==> config.mk <==
export PLATFORM = asap7
export DESIGN_NAME = ex_mult_sequencer
export DESIGN_NICKNAME = d
export VERILOG_FILES = /design/src/rtl/ex_mult_sequencer.sv
export SDC_FILE = /design/constraint.sdc
export NUM_CORES = 1
export LEC_CHECK = 0
export BUFFER_PORTS_ARGS = -buffer_cell BUFx2_ASAP7_75t_R
export CORE_ASPECT_RATIO = 0.5
export CORE_MARGIN = 3
export CORE_UTILIZATION = 30
export CORNER = WC
export DETAILED_ROUTE_END_ITERATION = 6
export PLACE_DENSITY = 0.54
export SETUP_SLACK_MARGIN = 20.0
export SLEW_MARGIN = 15
export SYNTH_ARGS = -nofsm -noshare
export SYNTH_HDL_FRONTEND = slang
export SYNTH_SLANG_ARGS = --single-unit
==> constraint.sdc <==
# times in ps, capacitances in fF
create_clock -name clk -period 810 [get_ports clk]
set_input_delay 40.5 -clock clk [delete_from_list [all_inputs] [get_ports clk]]
set_output_delay 40.5 -clock clk [all_outputs]
set_load 3 [all_outputs]
==> src/rtl/ex_mult_sequencer.sv <==
// Multi-cycle shift-add multiplier for the EX stage: one multiplier bit per cycle,
// stalls the front of the pipeline while running and pulses done with the product.
module ex_mult_sequencer #(
    parameter int WIDTH = 16
) (
    input  logic               clk,
    input  logic               rst_n,
    input  logic               start,
    input  logic               flush,
    input  logic [WIDTH-1:0]   dataa,
    input  logic [WIDTH-1:0]   datab,
    output logic               stall,
    output logic               busy,
    output logic               done,
    output logic [2*WIDTH-1:0] result,
    output logic [1:0]         dbg_state
);

    localparam int CW = $clog2(WIDTH) + 1;

    typedef enum logic [1:0] {
        IDLE = 2'd0,
        RUN  = 2'd1,
        DONE = 2'd2
    } state_t;

    // Handshake: start is a level qualifier from EX; stall is asserted combinationally
    // in the same cycle start is accepted and stays high until the last RUN cycle.
    // done is a single-cycle registered pulse, result holds until the next completion.

    state_t            state;
    state_t            state_nxt;
    logic [WIDTH-1:0]  mcand;
    logic [2*WIDTH:0]  prod;
    logic [2*WIDTH:0]  prod_step;
    logic [WIDTH:0]    sum;
    logic [CW-1:0]     count;
    logic              last;
    logic              accept;

    assign dbg_state = state;
    assign accept    = start && !flush;
    assign last      = (count == CW'(WIDTH - 1));

    // One shift-add step: conditional add into the upper half, then shift right by one.
    always_comb begin
        sum       = {1'b0, prod[2*WIDTH-1:WIDTH]} + (prod[0] ? {1'b0, mcand} : {(WIDTH+1){1'b0}});
        prod_step = {1'b0, sum, prod[WIDTH-1:1]};
    end

    always_comb begin
        state_nxt = state;
        stall     = 1'b0;
        case (state)
            IDLE: begin
                if (accept) begin
                    state_nxt = RUN;
                    stall     = 1'b1;
                end
            end
            RUN: begin
                stall = !flush;
                if (last) state_nxt = DONE;
            end
            DONE:    state_nxt = IDLE;
            default: state_nxt = IDLE;
        endcase
        if (flush) state_nxt = IDLE;
    end

    always_ff @(posedge clk) begin
        if (!rst_n) begin
            state  <= IDLE;
            mcand  <= '0;
            prod   <= '0;
            count  <= '0;
            result <= '0;
            busy   <= 1'b0;
            done   <= 1'b0;
        end else begin
            state <= state_nxt;
            busy  <= (state_nxt == RUN);
            done  <= (state_nxt == DONE);
            case (state)
                IDLE: begin
                    if (accept) begin
                        mcand <= dataa;
                        prod  <= {1'b0, {WIDTH{1'b0}}, datab};
                        count <= '0;
                    end
                end
                RUN: begin
                    if (!flush) begin
                        prod  <= prod_step;
                        count <= count + CW'(1);
                        if (last) result <= prod_step[2*WIDTH-1:0];
                    end
                end
                default: ;
            endcase
        end
    end

endmodule

---- Yosys cells after proc, flatten, opt, wreduce, memory -nomap -nowiden ----
Index checks and enable logic that the tools add are counted.
Widths: inputs -> output; s select.
word-level totals
  bits in registers ....................... 89
  input port bits ......................... 36
  logic and storage cells ................. 36
cells by class
  add/subtract/negate cells ............... 2
  eq/ne operators ......................... 6
  muxes and demuxes ....................... 13
  bitwise gates (word level) .............. 1
  reduce and logical (&&, ||, !) cells .... 7
operators by type and width
  operator             number
  $mux 32              2
  $pmux 32 s2          1
  $add 16x16->17       1
  $mux 16              1
  $mux 5               2
  $pmux 5 s2           1
  $mux 2               3
  $reduce_and 3->1     2
  $add 5x1->5 const B  1
  $eq 5x4->1 const B   1
  $eq 2x1->1 const B   2
  $ne 2x2->1 const B   2
  $pmux 2 s2           1
  $eq 2x2->1 const B   1
  $logic_not 2->1      1
  $pmux 1 s2           1
  $reduce_and 2->1     1
  $reduce_bool 2->1    1
  $logic_and 1x1->1    1
  $logic_not 1->1      1
  $mux 1               1
  $not 1->1            1

---- Logic depth before layout (Yosys ltp) ----
  word-level depth ........................ 6
  mapped depth ............................ 15
  mapped depth without buffers ............ 9

---- Least setup slack after synthesis ----
Ideal clock, no wire load.
  path kind ............................... reg-to-reg
  start ................................... register prod[0]
  end ..................................... register prod[31]
  setup time .............................. 27.6 ps
  arrival ................................. 716.4 ps
  required time ........................... 782.4 ps
  slack ................................... 66.1 ps
  cell stages (with the launch flop) ...... 16
  clock period less this slack ............ 743.9 ps
  cells stage by stage .................... DFFHQNx1 -> BUFx6f -> BUFx4f -> BUFx3 -> BUFx3 -> OR2x2 -> FAx1 -> INVx1 -> OA21x2 -> OR3x1 -> AO33x2 -> BUFx6f -> AO221x2 -> AOI22x1 -> AO32x1 -> BUFx2
between the ends
  longest elaborated chain between the ends .. 4
RTL lines
  element                 RTL line  source
  start, declared         34        logic [2*WIDTH:0] prod;
  start signal, assigned  88        prod <= {1'b0, {WIDTH{1'b0}}, datab};
  start signal, assigned  94        prod <= prod_step;
  $mux 16                 47        sum = {1'b0, prod[2*WIDTH-1:WIDTH]} + (prod[0] ? {1'b0, mcand} : {(WIDTH+1){1'b0}});
  $add 16x16->17          47
  $mux 32                 93        if (!flush) begin
  $pmux 32 s2             84        case (state)
No other way between the ends. The select of a mux whose other input is x is not followed.
A chain may end at the register's enable or synchronous reset.

---- Worst setup path in the final report ----
  start ................................... register prod[0]
  end ..................................... register result[27]
between the ends
  longest elaborated chain between the ends .. 2
RTL lines
  element               RTL line  source
  $mux 16               47
  $add 16x16->17        47
  end signal, assigned  96        if (last) result <= prod_step[2*WIDTH-1:0];
  end, declared         15        output logic [2*WIDTH-1:0] result,
No other way between the ends.

==> impl_metrics.ini <==
[run_status]
status = complete, no violations

[layout]
syn_to_final_growth_pct = 2.85
multi_input_area_um2 = 46.3
final_area_um2 = 86.7
fill_cells = 1282
stdcell_count = 758
drive_gt1_share_pct = 39.0
insertedDiodeCount = 0
regArea_um2 = 25.7
nets = 704
fin_util_pct = 31.6

[route]
dr_wl_m4_um = 120
drc = 0
wirelength_um = 1860
dr_wl_m3_um = 884
routed_via_density = 7.66
first_pass_iters = 4
ant_nets = 0
dr.first_iter.drc_count = 162
via_count = 5809
wl_m2_um = 714
routedWlPerCell_um = 2.46

[timing]
setup_viol = 0
timing.slew.headroom_pct = 26.6
worst_slack_ps = 202
post-route-period-util_pct = 75.1
timing.hold.ws_ps = 8.85
hold_violations = 0
fin_worst_skew_ps = 5.42
slew_violations = 0
max_freq_mhz = 1640
timing.final.crit_period_ps = 608
rsz0062_at_grt = false
final.setup.tns_ps = 0
worst_pin_slew_ps = 235

[place]
post-place-ws_ps = 204
port-buffer-count = 72
place_area_um2 = 83.8
dp_cells = 742
dpl.hpwl_um = 1360
gp_congestion = 0.525

[floorplan]
core_um2 = 275
dieHeight_um = 17.9
fp.dieArea_um2 = 530
top_level_ports = 73
chipWidth_um = 29.7
initial_utilization_pct = 30.7
rows = 43

[global_route]
top_usage_layer = M2
gr-usage-m4_pct = 1.28
grt_pass1_wl_um = 2810
use_m2_pct = 8.43
grtUsageTotal_pct = 4.11
grt_use_m3_pct = 8.06
grt_pass1_vias = 5204
grt_max_degree = 52
gr-total-overflow = 0

[setup_path]
cp.required_ps = 883
critPathMostFrequentCell = OR3x1
cp_slowest_cell = DFFHQNx2
worstSetupStartpointType = register
cp_max_fo = 6
critical_path_class = reg2reg
slowest_delay_ps = 106
worst-path-stages = 9
cp.arrival_ps = 681
rr_worst_depth = 9
crit_chain = OR3x1 -> FAx1 -> INVx1 -> OA21x2 -> OR3x1 -> AO33x2 -> AO221x2 -> AND5x1 -> AO221x1
cp_num_buf_inv = 1
endpoint_kind = register
crit_family = compound AO/OA/AOI/OAI gates

[synth]
synth_most_common_cell = BUFx2
synth_ff_type = DFFHQNx1
yosys-top-cells-count = BUFx2, DFFHQNx1, INVx1, OA211x2, NAND2x1
yosysTopAreaCell = DFFHQNx1
synth_cell_types = 42
yosysSeqAreaShare_pct = 30.4
postSynthAreaPerCell_um2 = 0.122
async_flop_share_pct = 0
yosys_warnings = 1
synth_area_leaders = DFFHQNx1, BUFx2, OA211x2, NAND2x1, AND3x1
synth_top_area_share_pct = 30.4
netlist_instances = 692
synth_seq_cells = 88
synth_fp_nets = 729
synth_area_um2 = 84.3

[cts]
cts_tree = built
ctsResizeCount = 0
clk_latency_ps = 80
clkSinkCount = 88
cts-buffers-inserted = 9
cts-htree-levels = 3
cts_setup_buffers = 0
hold_buffers = 0
root_buffer = BUFx8
clock_path_buffers = 2
path_clk_slew_ps = 27

[min_path]
hp-class = in2reg
holdPathStages = 2

[power_and_ir_drop]
leakage_nw = 1180
ir_drop_mv = 1.33
powerDensity_nw_per_um2 = 2590
finalPower_uw = 225

[flow_run]
max_cap_violations = 0
## metal layers
layer / vias up / share of wire [%]
M1: 2269 / -
M2: 3193 / 38
M3: 264 / 48
M4: 79 / 6.4
M5: 4 / 7.5
M6: 0 / 0
M7: - / 0
## logic make-up (layout without fill, tap and decap cells)
kind of cell,after synthesis,count (layout),share of synthesized area [%]
AOI/OAI and AO/OA,192,192,28.0
xor gates and xnor gates,37,37,7.13
buffers and inverters,192,172,14.6
adders and majority gates,3,3,0.554
DFF,88,88,30.4
and+or+nand+nor,180,180,19.3
## worst paths after layout
check               end      from  slack (ps)
max          result[27]   prod[0]         202
min            mcand[3]  dataa[3]           9
min reg2reg    count[3]  count[3]         101
max reg2reg  result[27]   prod[0]         202
## report_power, final
part	switching, mW	total, mW	internal (mW)
clock network	0.0374	0.0904	0.0530
registers	0.00360	0.109	0.105
logic	0.0129	0.0252	0.0114
## worst register-to-register path, stage delays in order (launching register included)
cell	delay (ps)
DFFHQNx2	106
OR3x1	65
FAx1	49
INVx1	41
OA21x2	45
OR3x1	53
AO33x2	84
AO221x2	71
AND5x1	43
AO221x1	46
## layout make-up
cell class	count	area share, %
Sequential cell	88	29.6
Clock buffer	14	3.08
Tap cell	86	2.89
Clock inverter	2	0.235
Timing Repair Buffer	83	7.05
Multi-Input combinational cell	412	53.4
Inverter	73	3.72
## layout by cell type (no fill, tap or decap), types with 7 or more instances in the layout
master     n
OAI22x1    9
AND3x1    37
NOR2x1    25
AO21x1    33
OR2x2     13
OA21x2    17
OAI21x1    7
BUFx2     82
INVx1     71
OR3x1     11
DFFHQNx1  87
AOI21x1   10
XOR2x2    14
OA211x2   55
XNOR2x2   18
BUFx8      9
AND2x2    26
NAND2x1   50
AO221x1   18
AO32x1    19
## flip-flops by register name, indices dropped and copies added (netlist names)
name / flops
count: 5
busy: 1
prod: 32
mcand: 16
done: 1
result: 32
dbg_state: 1
Power figures use the tool's default switching activity.
